**src/rtl/corr_pkg.sv**
```systemverilog
// Shared constants for the correlator bank scheduler: state codes, default geometry, sweep length.
package corr_pkg;

  localparam int NLAGS_DEF   = 64;
  localparam int AW_DEF      = 6;
  localparam int INTEG_N_DEF = 1024;
  localparam int RD_LAT_DEF  = 2;

  localparam logic [2:0] ST_IDLE   = 3'd0;
  localparam logic [2:0] ST_CLR    = 3'd1;
  localparam logic [2:0] ST_WAITS  = 3'd2;
  localparam logic [2:0] ST_MAC    = 3'd3;
  localparam logic [2:0] ST_RDSET  = 3'd4;
  localparam logic [2:0] ST_RDWAIT = 3'd5;
  localparam logic [2:0] ST_RDOUT  = 3'd6;

  // A bank sweep keeps the bank busy for one cycle longer than it has lags.
  function automatic int sweep_len(input int nlags);
    return nlags + 1;
  endfunction

endpackage

```
**src/rtl/corr_sweep_timer.sv**
```systemverilog
// Load / count-down / expire timer that measures bank sweeps (clear and MAC).
module corr_sweep_timer #(
  parameter int W = 7
) (
  input  logic         clk,
  input  logic         rst,
  input  logic         load,
  input  logic [W-1:0] len,
  output logic         expire
);

  logic [W-1:0] cnt_r;

  // Loaded on sweep entry; expire marks the last cycle of the sweep.
  always_ff @(posedge clk) begin
    if (rst) begin
      cnt_r <= '0;
    end else if (load) begin
      cnt_r <= len;
    end else if (cnt_r != '0) begin
      cnt_r <= cnt_r - W'(1);
    end else begin
      cnt_r <= cnt_r;
    end
  end

  assign expire = (cnt_r == W'(1));

endmodule

```
**src/rtl/corr_bank_sched.sv**
```systemverilog
// Frame sequencer for one RAM MAC correlator bank: clear sweep, INTEG_N MAC sweeps, lag readout.
// Optional CORR_DROP_CNT_EN adds a saturating drop_cnt port counting samples dropped this frame.
module corr_bank_sched
  import corr_pkg::*;
#(
  parameter int NLAGS   = NLAGS_DEF,
  parameter int AW      = AW_DEF,
  parameter int INTEG_N = INTEG_N_DEF,
  parameter int RD_LAT  = RD_LAT_DEF
) (
  input  logic          clk,
  input  logic          rst,
  input  logic          start,
  output logic          busy,
  output logic          done,
  input  logic          smp_valid,
  input  logic [7:0]    smp_data,
  output logic          shift_en,
  output logic          bank_clr,
  output logic          bank_sin,
  output logic [7:0]    bank_a,
  output logic          bank_read,
  output logic [AW-1:0] bank_raddr,
  input  logic [31:0]   bank_rdata,
  output logic          out_valid,
  input  logic          out_ready,
  output logic [31:0]   out_data,
  output logic [AW-1:0] out_lag,
  output logic          overrun
`ifdef CORR_DROP_CNT_EN
  ,
  output logic [15:0]   drop_cnt
`endif
);

  localparam int SWEEP = sweep_len(NLAGS);
  localparam int TW    = $clog2(SWEEP + 1);
  localparam int CW    = $clog2(INTEG_N + 1);
  localparam int RW    = $clog2(RD_LAT + 1);

  localparam logic [TW-1:0] SWEEP_V   = TW'(SWEEP);
  localparam logic [CW-1:0] LAST_SMP  = CW'(INTEG_N - 1);
  localparam logic [AW-1:0] LAST_LAG  = AW'(NLAGS - 1);
  localparam logic [RW-1:0] RD_WAIT_V = RW'(RD_LAT - 1);

  logic [2:0]    state_r, state_s;
  logic [CW-1:0] smp_cnt_r, smp_cnt_s;
  logic [AW-1:0] lag_r, lag_s;
  logic [RW-1:0] rd_cnt_r, rd_cnt_s;
  logic [7:0]    a_s;
  logic [AW-1:0] raddr_s, olag_s;
  logic [31:0]   odata_s;
  logic          clr_s, sin_s, read_s, valid_s, done_s, ovr_s, busy_s;
  logic          tmr_load_s, tmr_expire_s;

  corr_sweep_timer #(.W(TW)) u_timer (
    .clk    (clk),
    .rst    (rst),
    .load   (tmr_load_s),
    .len    (SWEEP_V),
    .expire (tmr_expire_s)
  );

  // Next-state and next-output logic; every output is registered below.
  always_comb begin
    state_s    = state_r;
    smp_cnt_s  = smp_cnt_r;
    lag_s      = lag_r;
    rd_cnt_s   = rd_cnt_r;
    a_s        = bank_a;
    raddr_s    = bank_raddr;
    read_s     = bank_read;
    valid_s    = out_valid;
    odata_s    = out_data;
    olag_s     = out_lag;
    ovr_s      = overrun;
    clr_s      = 1'b0;
    sin_s      = 1'b0;
    done_s     = 1'b0;
    tmr_load_s = 1'b0;
    case (state_r)
      ST_IDLE: begin
        if (start) begin
          state_s    = ST_CLR;
          clr_s      = 1'b1;
          tmr_load_s = 1'b1;
          ovr_s      = 1'b0;
          smp_cnt_s  = '0;
          lag_s      = '0;
        end else begin
          state_s = ST_IDLE;
        end
      end
      ST_CLR: begin
        if (tmr_expire_s) begin
          state_s = ST_WAITS;
        end else begin
          state_s = ST_CLR;
        end
      end
      ST_WAITS: begin
        if (smp_valid) begin
          state_s    = ST_MAC;
          a_s        = smp_data;
          sin_s      = 1'b1;
          tmr_load_s = 1'b1;
        end else begin
          state_s = ST_WAITS;
        end
      end
      ST_MAC: begin
        // Samples during a sweep, including its final cycle, are lost.
        if (smp_valid) begin
          ovr_s = 1'b1;
        end else begin
          ovr_s = overrun;
        end
        if (tmr_expire_s) begin
          smp_cnt_s = smp_cnt_r + CW'(1);
          if (smp_cnt_r == LAST_SMP) begin
            state_s = ST_RDSET;
            lag_s   = '0;
            raddr_s = '0;
            read_s  = 1'b1;
          end else begin
            state_s = ST_WAITS;
          end
        end else begin
          state_s = ST_MAC;
        end
      end
      ST_RDSET: begin
        state_s  = ST_RDWAIT;
        rd_cnt_s = RD_WAIT_V;
      end
      ST_RDWAIT: begin
        if (rd_cnt_r == '0) begin
          state_s = ST_RDOUT;
          odata_s = bank_rdata;
          olag_s  = lag_r;
          valid_s = 1'b1;
        end else begin
          rd_cnt_s = rd_cnt_r - RW'(1);
        end
      end
      ST_RDOUT: begin
        if (out_ready) begin
          valid_s = 1'b0;
          if (lag_r == LAST_LAG) begin
            state_s = ST_IDLE;
            done_s  = 1'b1;
            read_s  = 1'b0;
            lag_s   = '0;
            raddr_s = '0;
          end else begin
            state_s = ST_RDSET;
            lag_s   = lag_r + AW'(1);
            raddr_s = lag_r + AW'(1);
          end
        end else begin
          state_s = ST_RDOUT;
        end
      end
      default: begin
        state_s = ST_IDLE;
        read_s  = 1'b0;
        valid_s = 1'b0;
      end
    endcase
    busy_s = (state_s != ST_IDLE);
  end

  // State, counters and registered outputs.
  always_ff @(posedge clk) begin
    if (rst) begin
      state_r    <= ST_IDLE;
      smp_cnt_r  <= '0;
      lag_r      <= '0;
      rd_cnt_r   <= '0;
      busy       <= 1'b0;
      done       <= 1'b0;
      shift_en   <= 1'b0;
      bank_clr   <= 1'b0;
      bank_sin   <= 1'b0;
      bank_a     <= 8'h00;
      bank_read  <= 1'b0;
      bank_raddr <= '0;
      out_valid  <= 1'b0;
      out_data   <= 32'h0000_0000;
      out_lag    <= '0;
      overrun    <= 1'b0;
    end else begin
      state_r    <= state_s;
      smp_cnt_r  <= smp_cnt_s;
      lag_r      <= lag_s;
      rd_cnt_r   <= rd_cnt_s;
      busy       <= busy_s;
      done       <= done_s;
      shift_en   <= sin_s;
      bank_clr   <= clr_s;
      bank_sin   <= sin_s;
      bank_a     <= a_s;
      bank_read  <= read_s;
      bank_raddr <= raddr_s;
      out_valid  <= valid_s;
      out_data   <= odata_s;
      out_lag    <= olag_s;
      overrun    <= ovr_s;
    end
  end

`ifdef CORR_DROP_CNT_EN
  logic drop_s, start_ok_s;
  assign drop_s     = (state_r == ST_MAC) && smp_valid;
  assign start_ok_s = (state_r == ST_IDLE) && start;

  // Saturating per-frame count of dropped samples.
  always_ff @(posedge clk) begin
    if (rst) begin
      drop_cnt <= 16'h0000;
    end else if (start_ok_s) begin
      drop_cnt <= 16'h0000;
    end else if (drop_s && (drop_cnt != 16'hFFFF)) begin
      drop_cnt <= drop_cnt + 16'h0001;
    end else begin
      drop_cnt <= drop_cnt;
    end
  end
`endif

endmodule
```
**config.mk**
```make
export PLATFORM = ihp-sg13g2
export DESIGN_NAME = corr_bank_sched
export DESIGN_NICKNAME = d
export VERILOG_FILES = /design/src/rtl/corr_pkg.sv /design/src/rtl/corr_sweep_timer.sv /design/src/rtl/corr_bank_sched.sv
export SDC_FILE = /design/constraint.sdc
export NUM_CORES = 1
export LEC_CHECK = 0
export BUFFER_PORTS_ARGS = -buffer_cell sg13g2_buf_4
export CORE_MARGIN = 20
export CORE_UTILIZATION = 45
export CTS_CLUSTER_SIZE = 4
export DETAILED_ROUTE_END_ITERATION = 7
export GPL_TIMING_DRIVEN = 0
export HOLD_SLACK_MARGIN = 0.1
export PLACE_DENSITY = 0.7
export SYNTH_ARGS = -nofsm -noshare
export SYNTH_HDL_FRONTEND = slang
export SYNTH_SLANG_ARGS = --single-unit
```
**constraint.sdc**
```tcl
create_clock -name clk -period 3.8 [get_ports clk]
set_input_delay 0 -clock clk [delete_from_list [all_inputs] [get_ports clk]]
set_output_delay 0 -clock clk [all_outputs]
set_load 0.02 [all_outputs]
```
**ihp-sg13g2_excerpts/config.mk**
```make
# Some lines of ihp-sg13g2/config.mk
# The design's config.mk overrides what is set with ?=.
export DONT_USE_CELLS += \
sg13g2_lgcp_1 \
sg13g2_sighold \
sg13g2_slgcp_1 \
sg13g2_dfrbp_2
export IO_PLACER_V ?= Metal2
export IO_PLACER_H ?= Metal3
export MIN_ROUTING_LAYER    ?= Metal2
export MAX_ROUTING_LAYER    ?= Metal5
```
**ihp-sg13g2_excerpts/tech.lef**
```lef
# Some lines of ihp-sg13g2/lef/sg13g2_tech.lef
LAYER Metal2
  TYPE ROUTING ;
  DIRECTION VERTICAL ;
  PITCH 0.48 ;
  WIDTH 0.20 ;
END Metal2
LAYER Metal3
  TYPE ROUTING ;
  DIRECTION HORIZONTAL ;
  PITCH 0.42 ;
  WIDTH 0.20 ;
END Metal3
LAYER Metal4
  TYPE ROUTING ;
  DIRECTION VERTICAL ;
  PITCH 0.48 ;
  WIDTH 0.20 ;
END Metal4
LAYER Metal5
  TYPE ROUTING ;
  DIRECTION HORIZONTAL ;
  PITCH 0.42 ;
  WIDTH 0.20 ;
END Metal5
# Some lines of ihp-sg13g2/lef/sg13g2_stdcell.lef
SITE CoreSite
  CLASS CORE ;
  SIZE 0.48 BY 3.78 ;
END CoreSite
```
**ihp-sg13g2_excerpts/setRC.tcl**
```tcl
# Some lines of ihp-sg13g2/setRC.tcl
# kohm/um and pF/um, for estimates until the routed wires are extracted.
set_layer_rc -layer Metal2 -resistance 2.53519E-03 -capacitance 1.69121E-04
set_layer_rc -layer Metal3 -resistance 1.54329E-03 -capacitance 1.82832E-04
set_layer_rc -layer Metal4 -resistance 6.31424E-04 -capacitance 1.66454E-04
set_layer_rc -layer Metal5 -resistance 6.84051E-04 -capacitance 8.57431E-05
set_wire_rc -signal -resistance 2.07259E-03 -capacitance 1.73072E-04
set_wire_rc -clock -resistance 2.48603E-03 -capacitance 1.44812E-04
```
**ihp-sg13g2_excerpts/cells.lib**
```liberty
/* Excerpt of the cell library that the flow read, with its values unchanged. It holds, for a
   selection of cell families, the type with the most total area after synthesis. Some cells of the
   worst setup path after layout are included. Some of that path's arcs have their delay table, in
   full. Other cells, attributes and tables are omitted. */
/* ihp-sg13g2/lib/sg13g2_stdcell_typ_1p20V_25C.lib */
library (sg13g2_stdcell_typ_1p20V_25C) {
  delay_model : table_lookup;
  capacitive_load_unit (1,pf);
  leakage_power_unit : "1pW";
  time_unit : "1ns";
  voltage_unit : "1V";
  nom_temperature : 25;
  nom_voltage : 1.2;
  operating_conditions (sg13g2_stdcell_typ_1p20V_25C) {
    process : 1;
    temperature : 25;
    voltage : 1.2;
  }
  lu_table_template (TIMING_DELAY_7x7ds1) {
    variable_1 : input_net_transition;
    variable_2 : total_output_net_capacitance;
  }
  cell (sg13g2_a21oi_1) {
    area : 9.072;
    cell_leakage_power : 114.477;
    pin (Y) {
      direction : "output";
      function : "!((A1*A2)+B1)";
      timing () {
        related_pin : "A1";
        timing_sense : negative_unate;
        timing_type : combinational;
        cell_rise (TIMING_DELAY_7x7ds1) {
          index_1 ("0.0186, 0.0966, 0.174, 0.3294, 0.6408, 1.263, 2.5074");
          index_2 ("0.001, 0.0234, 0.039, 0.0648, 0.108, 0.18, 0.3");
          values ( \
            "0.0469102, 0.178703, 0.268736, 0.417645, 0.666346, 1.08112, 1.77306", \
            "0.0726478, 0.211162, 0.301619, 0.450773, 0.700058, 1.11469, 1.80719", \
            "0.0867366, 0.238452, 0.33006, 0.479457, 0.728737, 1.14493, 1.8359", \
            "0.104241, 0.286579, 0.384197, 0.536899, 0.787412, 1.20277, 1.8944", \
            "0.123357, 0.362764, 0.476565, 0.644055, 0.90416, 1.32262, 2.015", \
            "0.142695, 0.469674, 0.613915, 0.814119, 1.10644, 1.5496, 2.25152", \
            "0.167298, 0.610371, 0.806202, 1.06678, 1.42268, 1.93598, 2.69387" \
          );
        }
      }
    }
    pin (A1) {
      direction : "input";
      capacitance : 0.00301392;
    }
    pin (A2) {
      direction : "input";
      capacitance : 0.00304949;
    }
    pin (B1) {
      direction : "input";
      capacitance : 0.00287829;
    }
  }
  cell (sg13g2_dfrbpq_1) {
    area : 48.9888;
    cell_leakage_power : 510.516;
    pin (Q) {
      direction : "output";
      function : "IQ";
    }
    pin (CLK) {
      direction : "input";
      capacitance : 0.00276968;
    }
    pin (D) {
      direction : "input";
      capacitance : 0.00141962;
    }
    pin (RESET_B) {
      direction : "input";
      capacitance : 0.00508666;
    }
    ff (IQ,IQN) {
      clear : "RESET_B'";
      clocked_on : "CLK";
      next_state : "D";
    }
  }
  cell (sg13g2_nand2_1) {
    area : 7.2576;
    cell_leakage_power : 81.2456;
    pin (Y) {
      direction : "output";
      function : "!(A*B)";
      timing () {
        related_pin : "B";
        timing_sense : negative_unate;
        timing_type : combinational;
        cell_fall (TIMING_DELAY_7x7ds1) {
          index_1 ("0.0186, 0.0966, 0.174, 0.3294, 0.6408, 1.263, 2.5074");
          index_2 ("0.001, 0.0234, 0.039, 0.0648, 0.108, 0.18, 0.3");
          values ( \
            "0.0350609, 0.128175, 0.191859, 0.297118, 0.473446, 0.766725, 1.25585", \
            "0.0596944, 0.16506, 0.229528, 0.335047, 0.5114, 0.805367, 1.2942", \
            "0.0739712, 0.196359, 0.264002, 0.370969, 0.547623, 0.84148, 1.33094", \
            "0.0923331, 0.247586, 0.323694, 0.43819, 0.618674, 0.913244, 1.40263", \
            "0.116725, 0.327295, 0.421046, 0.55329, 0.750662, 1.05624, 1.54838", \
            "0.151386, 0.445147, 0.56843, 0.735453, 0.970356, 1.31214, 1.83084", \
            "0.202186, 0.606791, 0.781096, 1.00635, 1.30755, 1.72415, 2.31785" \
          );
        }
      }
    }
    pin (A) {
      direction : "input";
      capacitance : 0.00288593;
    }
    pin (B) {
      direction : "input";
      capacitance : 0.00297812;
    }
  }
  cell (sg13g2_nor2_1) {
    area : 7.2576;
    cell_leakage_power : 82.9235;
    pin (Y) {
      direction : "output";
      function : "!(A+B)";
    }
    pin (A) {
      direction : "input";
      capacitance : 0.00304068;
    }
    pin (B) {
      direction : "input";
      capacitance : 0.00291906;
    }
  }
}
```
Yosys cells after proc, flatten, opt, wreduce, memory -nomap -nowiden:

Index checks and enable logic that the tools add are counted.

* register bits: 88
* output and inout port bits: 60
* bits of input ports: 45

* bitwise operators: 6
* reduce and logical (&&, ||, !) cells: 24
* add/subtract/negate cells: 4
* eq/ne operators: 17
* multiplexer cells: 38

Operators by type and width (count)
* two-way mux 6 bit: 5
* two-way mux 11 bit: 2
* case mux 11 bit (2 select lines): 1
* case mux 3 bit (7 select lines): 1
* case mux 6 bit (3 select lines): 1
* != test 2 bit (second input constant): 8
* two-way mux 3 bit: 5
* two-way mux 7 bit: 2
* two-way mux 1 bit: 13
* case mux 6 bit (2 select lines): 1
* adder 11 x 1 -> 11 bit (second input constant): 1
* equality test 11 x 10 -> 1 bit (second input constant): 1
* AND reduction 5 bit: 2
* OR reduction 5 bit: 2
* equality test 3 bit (second input constant): 3
* AND reduction 3 bit: 3
* nonzero test 2 bit: 4
* equality test 7 x 1 -> 1 bit (second input constant): 1
* nonzero test 7 bit: 1
* subtractor 7 x 1 -> 7 bit (second input constant): 1
* adder 6 x 1 -> 6 bit (second input constant): 1
* equality test 3 x 2 -> 1 bit (second input constant): 2
* equality test 6 bit (second input constant): 1
* NOT 1 bit: 6
* 13 further kinds: 21

Logic depth before layout (Yosys ltp):

* depth after elaboration: 5
* depth in mapped cells: 8
* mapped depth without buffers: 5

By module:

A second synthesis with hierarchy kept.

* cells, all modules: 471
* area total of the unflattened synthesis: 7660.2 um^2

By module, submodules not included
* corr_bank_sched: cells an instance 422, times used 1, area each 6930.8 um^2
* corr_sweep_timer: cells an instance 49, times used 1, area each 729.4 um^2

Worst setup path after synthesis:

No wires, ideal clock.

* path kind: flip-flop to flip-flop
* start point: register smp_cnt_r[4]
* end point: register lag_r[3]
* clock period less this slack: 1191 ps
* stages on the path, launching flop included: 6
* data arrival time: 1065 ps
* path buffers: 0
* setup slack: 2609 ps
* required time: 3674 ps
* cells stage by stage: dfrbpq_1 -> nand4_1 -> nor4_2 -> a221oi_1 -> o21ai_1 -> a21oi_1

* word-level cells in the longest chain between the ends: 3

Ends and longest elaborated chain
* from (decl): RTL line corr_bank_sched.sv:47 `logic [CW-1:0] smp_cnt_r, smp_cnt_s;`
* from (signal assigned): RTL line corr_bank_sched.sv:194 `smp_cnt_r <= smp_cnt_s;`
* equality test 11 x 10 -> 1 bit: RTL line corr_bank_sched.sv:120 `if (smp_cnt_r == LAST_SMP) begin`
* != test 2 bit (no line)
* AND reduction 5 bit (no line)
* to (signal assigned): RTL line corr_bank_sched.sv:195 `lag_r <= lag_s;`
* to (decl): RTL line corr_bank_sched.sv:48 `logic [AW-1:0] lag_r, lag_s;`

Every way passes these cells.
A chain may end at the register's enable or synchronous reset.

Worst setup path after layout:

* start point: register state_r[1]
* end point: register bank_a[7]

* word-level cells in the longest chain between the ends: 2

Ends and longest elaborated chain
* from (decl): RTL line corr_bank_sched.sv:46 `logic [2:0] state_r, state_s;`
* from (signal assigned): RTL line corr_bank_sched.sv:193 `state_r <= state_s;`
* equality test 3 x 2 -> 1 bit: RTL line corr_bank_sched.sv:81 `case (state_r)`
* AND reduction 2 bit (no line)
* to (signal assigned): RTL line corr_bank_sched.sv:202 `bank_a <= a_s;`
* to (decl): RTL line corr_bank_sched.sv:21 `output logic [7:0] bank_a,`

Every way passes these cells.

Cells and area after synthesis, for the excerpt's cell types:

Cells by type
* dfrbpq_1: count 88, total area 4311.0 um^2
* nand2_1: count 112, total area 812.9 um^2
* a21oi_1: count 80, total area 725.8 um^2
* nor2_1: count 31, total area 225.0 um^2
* other types (28): count 129, total area 1313.6 um^2
* total: count 440, total area 7388.2 um^2

Slew, load and delay along the final worst setup path:

With extracted wires. A load is pins plus wire; the timer also models wire resistance, so a delay can differ from the table's value at that load.

* path kind: flip-flop to flip-flop
* clock arrival at the launching flip-flop: 0.3364 ns

Arc by arc
* dfrbpq_1: arc CLK to Q, edge in and out rise to rise, wire delay to the input 0.0000 ns, input transition 0.0350 ns, load 0.0161 pF, arc delay 0.2081 ns, output arrival 0.5445 ns
* buf_4: arc A to X, edge in and out rise to rise, wire delay to the input 0.0002 ns, input transition 0.0735 ns, load 0.0115 pF, arc delay 0.1089 ns, output arrival 0.6535 ns
* buf_1: arc A to X, edge in and out rise to rise, wire delay to the input 0.0000 ns, input transition 0.0309 ns, load 0.0320 pF, arc delay 0.1445 ns, output arrival 0.7981 ns
* nand2_1: arc A to Y, edge in and out rise to fall, wire delay to the input 0.0004 ns, input transition 0.1360 ns, load 0.0074 pF, arc delay 0.0949 ns, output arrival 0.8933 ns
* nor2_1: arc B to Y, edge in and out fall to rise, wire delay to the input 0.0001 ns, input transition 0.0709 ns, load 0.0460 pF, arc delay 0.3209 ns, output arrival 1.2142 ns
* nand2_1: arc B to Y, edge in and out rise to fall, wire delay to the input 0.0019 ns, input transition 0.3860 ns, load 0.0075 pF, arc delay 0.1448 ns, output arrival 1.3609 ns
* dlygate4sd3_1: arc A to X, edge in and out fall to fall, wire delay to the input 0.0001 ns, input transition 0.0961 ns, load 0.0079 pF, arc delay 0.4258 ns, output arrival 1.7868 ns
* a21oi_1: arc A1 to Y, edge in and out fall to rise, wire delay to the input 0.0001 ns, input transition 0.0506 ns, load 0.0023 pF, arc delay 0.0651 ns, output arrival 1.8521 ns
* dlygate4sd3_1: arc A to X, edge in and out rise to rise, wire delay to the input 0.0000 ns, input transition 0.0696 ns, load 0.0040 pF, arc delay 0.3818 ns, output arrival 2.2339 ns

* data arrival time: 2.2340 ns
* required time: 4.0138 ns
* setup slack: 1.7799 ns

==> reports/metrics.yaml <==
outcome:
  status: "finished with violations"
  failed_checks: "fanout limit"
placed_design:
  numPortBuffers: 104
  dp.cells: 654
  hpwl_mm: 12.42
  gp_congestion: 0.5507
global_route:
  grt_remaining_overflow: 0
  antenna_found_initial: 0
  grtUsagemetal3_pct: 11.66
  grtUsageTotal_pct: 8.010
  grt_pass1_vias: 3873
  grt_max_degree: 17
  use_metal2_pct: 21.59
  grt_pass1_wl_mm: 25.80
  grt.busiest_layer: "Metal2"
  grt_util_metal4_pct: 0
logic_synthesis:
  yosysSeqAreaShare_pct: 58.35
  syn_area_per_cell_um2: 16.79
  synth_seq_cells: 88
  netlist_area_um2: 7388
  synth_warnings: 1
  synthCells: 440
  synthDistinctLibCells: 32
drt:
  drt_wl_total_mm: 16.35
  drc: 0
  vias: 3718
  wl_metal4_um: 192
  drt_iter0_drc: 165
  vias_per_cell: 5.059
  wl_per_cell_um: 22.24
  metal3_length_mm: 6.633
  drt_first_pass_iters: 4
  wl_metal2_mm: 9.520
  antenna_left: 0
die:
  initial_core_util_pct: 46.39
  taps: 0
  num_rows: 33
  io_pins: 105
  die_w_um: 168.1
  core_um2: 15930
  fp.dieH_um: 168.1
  die_area_um2: 28270
sta:
  fmax_mhz: 495.0
  setup_viol: 0
  rsz0062_at_grt: "false"
  setup_tns_ns: 0
  drv_fanout: 1
  clock_skew_ns: 0.007296
  hold_viol: 0
  maxSlewViolCount: 0
  period_share_pct: 53.16
  maxSlewHeadroom_pct: 82.08
  min_period_ns: 2.020
  max_slew.worst_pin.slew_ns: 0.4494
power_and_ir_drop:
  p_int_w: 0.001697
  power.density_nw_per_um2: 183.3
  pwr-share-comb_pct: 8.7
  p_sw_share_pct: 16.18
  pwr-share-clk_pct: 27.6
  p_sw_w: 0.0003275
  power_frac_seq_pct: 63.7
  ir_drop_v: 0.002208
  p_leak_nw: 388.6
layout:
  layout_common_cells: "112 x nand2_1, 108 x buf_4, 88 x dfrbpq_1, 88 x tiehi, 80 x a21oi_1"
  area_growth_pct: 49.51
  layout_commonest_cell: "nand2_1"
  regArea_um2: 4311
  nFillCells: 734
  nNetsFinal: 774
  antennaDiodeCount: 0
  multi_input_area_um2: 2796
  final_layout_size_suffix_gt1_share_pct: 18.23
  finalNonFillerCells: 735
critical_path:
  rr_worst_depth: 8
  rr_startpoint: "state_r[1]"
  reg2reg_to: "bank_a[7]"
  start_kind: "flip-flop"
  r2r_setup_slack_ns: 1.78
  critPathRequiredTime_ns: 4.01
  cp_max_fo: 8
  crit_start: "state_r[1]"
  critical_path_arrival_ns: 2.23
  end_kind: "flip-flop"
  path_class: "reg2reg"
  endpoint: "bank_a[7]"
clocking:
  worstSkewPairLatency_ns: 0.34
  cts_tree: "built"
  htreeDepth: 4
  ctsHoldBuffers: 56
  cts_sinks: 88
  cts_root_buffer: "buf_4"
  cts_setup_buffers: 0
  clkTransAtPathRegs_ns: 0.04
  clock_path_buffers: 2
  cts_resized: 0
  cts_inserted_buffers: 17
run:
  drv_cap: 0
min_path:
  hp-class: "in2reg"
==> power groups by stage <==
stage               combinational (W)  clock (W)  sequential (W)
global route                 0.000195   0.000611         0.00129
detailed placement           0.000141          0         0.00130
CTS                          0.000175   0.000576         0.00129
floorplan                   0.0000832          0         0.00130
global placement             0.000135          0         0.00130
finish                       0.000177   0.000558         0.00129
==> kinds of logic after synthesis <==
| group | count (synthesis) | share of synthesized area, % |
|---|---|---|
| simple gates | 205 | 23.21 |
| compound gates | 101 | 12.62 |
| buf+inv | 35 | 3.708 |
| flops | 88 | 58.35 |
| other cells | 1 | 0.09823 |
| mux | 1 | 0.2456 |
| xor+xnor | 9 | 1.768 |
==> worst min path at each step <==
stage          depth (start not counted)            to            from  slack [ns]
2_1_floorplan                          2  out_data[31]  bank_rdata[31]        0.10
3_3_place_gp                           3   out_data[8]   bank_rdata[8]        0.17
3_5_place_dp                           3  out_data[18]  bank_rdata[18]        0.17
4_1_cts                                4  out_data[15]  bank_rdata[15]        0.20
5_1_grt                                4   out_data[9]   bank_rdata[9]        0.19
6_report                               4   out_data[9]   bank_rdata[9]        0.22
==> layer usage <==
layer   share of wire (%)  vias to the layer above
Metal3                 41                       30
Metal5                  0                        -
Metal4                1.2                        0
Metal2                 58                     1640
Metal1                  -                     2048
==> worst max-delay path: stages (launching register included) <==
cell and delay [ns]:
dfrbpq_1 0.21, buf_4 0.11, buf_1 0.14, nand2_1 0.09
nor2_1 0.32, nand2_1 0.14, dlygate4sd3_1 0.43, a21oi_1 0.07
dlygate4sd3_1 0.38
==> stage by stage <==
| step | area, um^2 | power (W) | hold WS [ns] | setup slack, ns | utilization, % |
|---|---|---|---|---|---|
| after detailed placement | 9696 | 0.001444 | 0.1731 | 2.090 | 60.88 |
| after global placement | 9529 | 0.001438 | 0.1680 | 2.274 | 59.83 |
| after floorplan | 8020 | 0.001387 | 0.1018 | 2.609 | - |
| after global routing | 11050 | 0.002096 | 0.1858 | 1.595 | 69.36 |
| after CTS | 11050 | 0.002040 | 0.1995 | 1.883 | 69.36 |
| final | 11050 | 0.002025 | 0.2152 | 1.780 | 69.36 |
==> flip-flops by register name, indices dropped and copies added (netlist names), 3 cells and up <==
signal,count
out_data,32
out_lag,6
state_r,3
u_timer.cnt_r,7
lag_r,6
bank_a,8
bank_raddr,6
smp_cnt_r,11
==> final cells by class <==
type | count | area share (%)
multi-input cells | 316 | 25.31
tie cells | 88 | 5.782
clock inverters | 8 | 0.3942
inverters | 10 | 0.4928
plain buffers | 25 | 1.988
repair buffers | 183 | 23.46
clock buffers | 17 | 3.548
flip-flops and latches | 88 | 39.03
==> Yosys cell counts <==
cell type / instances / area share [%]
a21o_1: 1 / 0.17
a21oi_1: 80 / 9.8
a221oi_1: 2 / 0.39
a22oi_1: 1 / 0.15
and2_1: 6 / 0.74
and3_1: 1 / 0.17
and4_1: 1 / 0.20
buf_1: 16 / 1.6
buf_2: 5 / 0.61
buf_4: 3 / 0.59
dfrbpq_1: 88 / 58
dlygate4sd2_1: 1 / 0.20
inv_1: 10 / 0.74
mux2_1: 1 / 0.25
nand2_1: 112 / 11
nand2b_1: 6 / 0.74
nand3_1: 8 / 0.98
nand3b_1: 3 / 0.52
nand4_1: 9 / 1.3
nor2_1: 31 / 3.0
nor2b_1: 2 / 0.25
nor3_1: 7 / 0.86
nor4_2: 2 / 0.59
o21ai_1: 17 / 2.1
or2_1: 4 / 0.49
or2_2: 1 / 0.15
or3_1: 8 / 1.4
or3_2: 2 / 0.39
or4_1: 2 / 0.39
tiehi: 1 / 0.098
xnor2_1: 5 / 0.98
xor2_1: 4 / 0.79
Note: power is estimated with default switching activity, not from simulation.
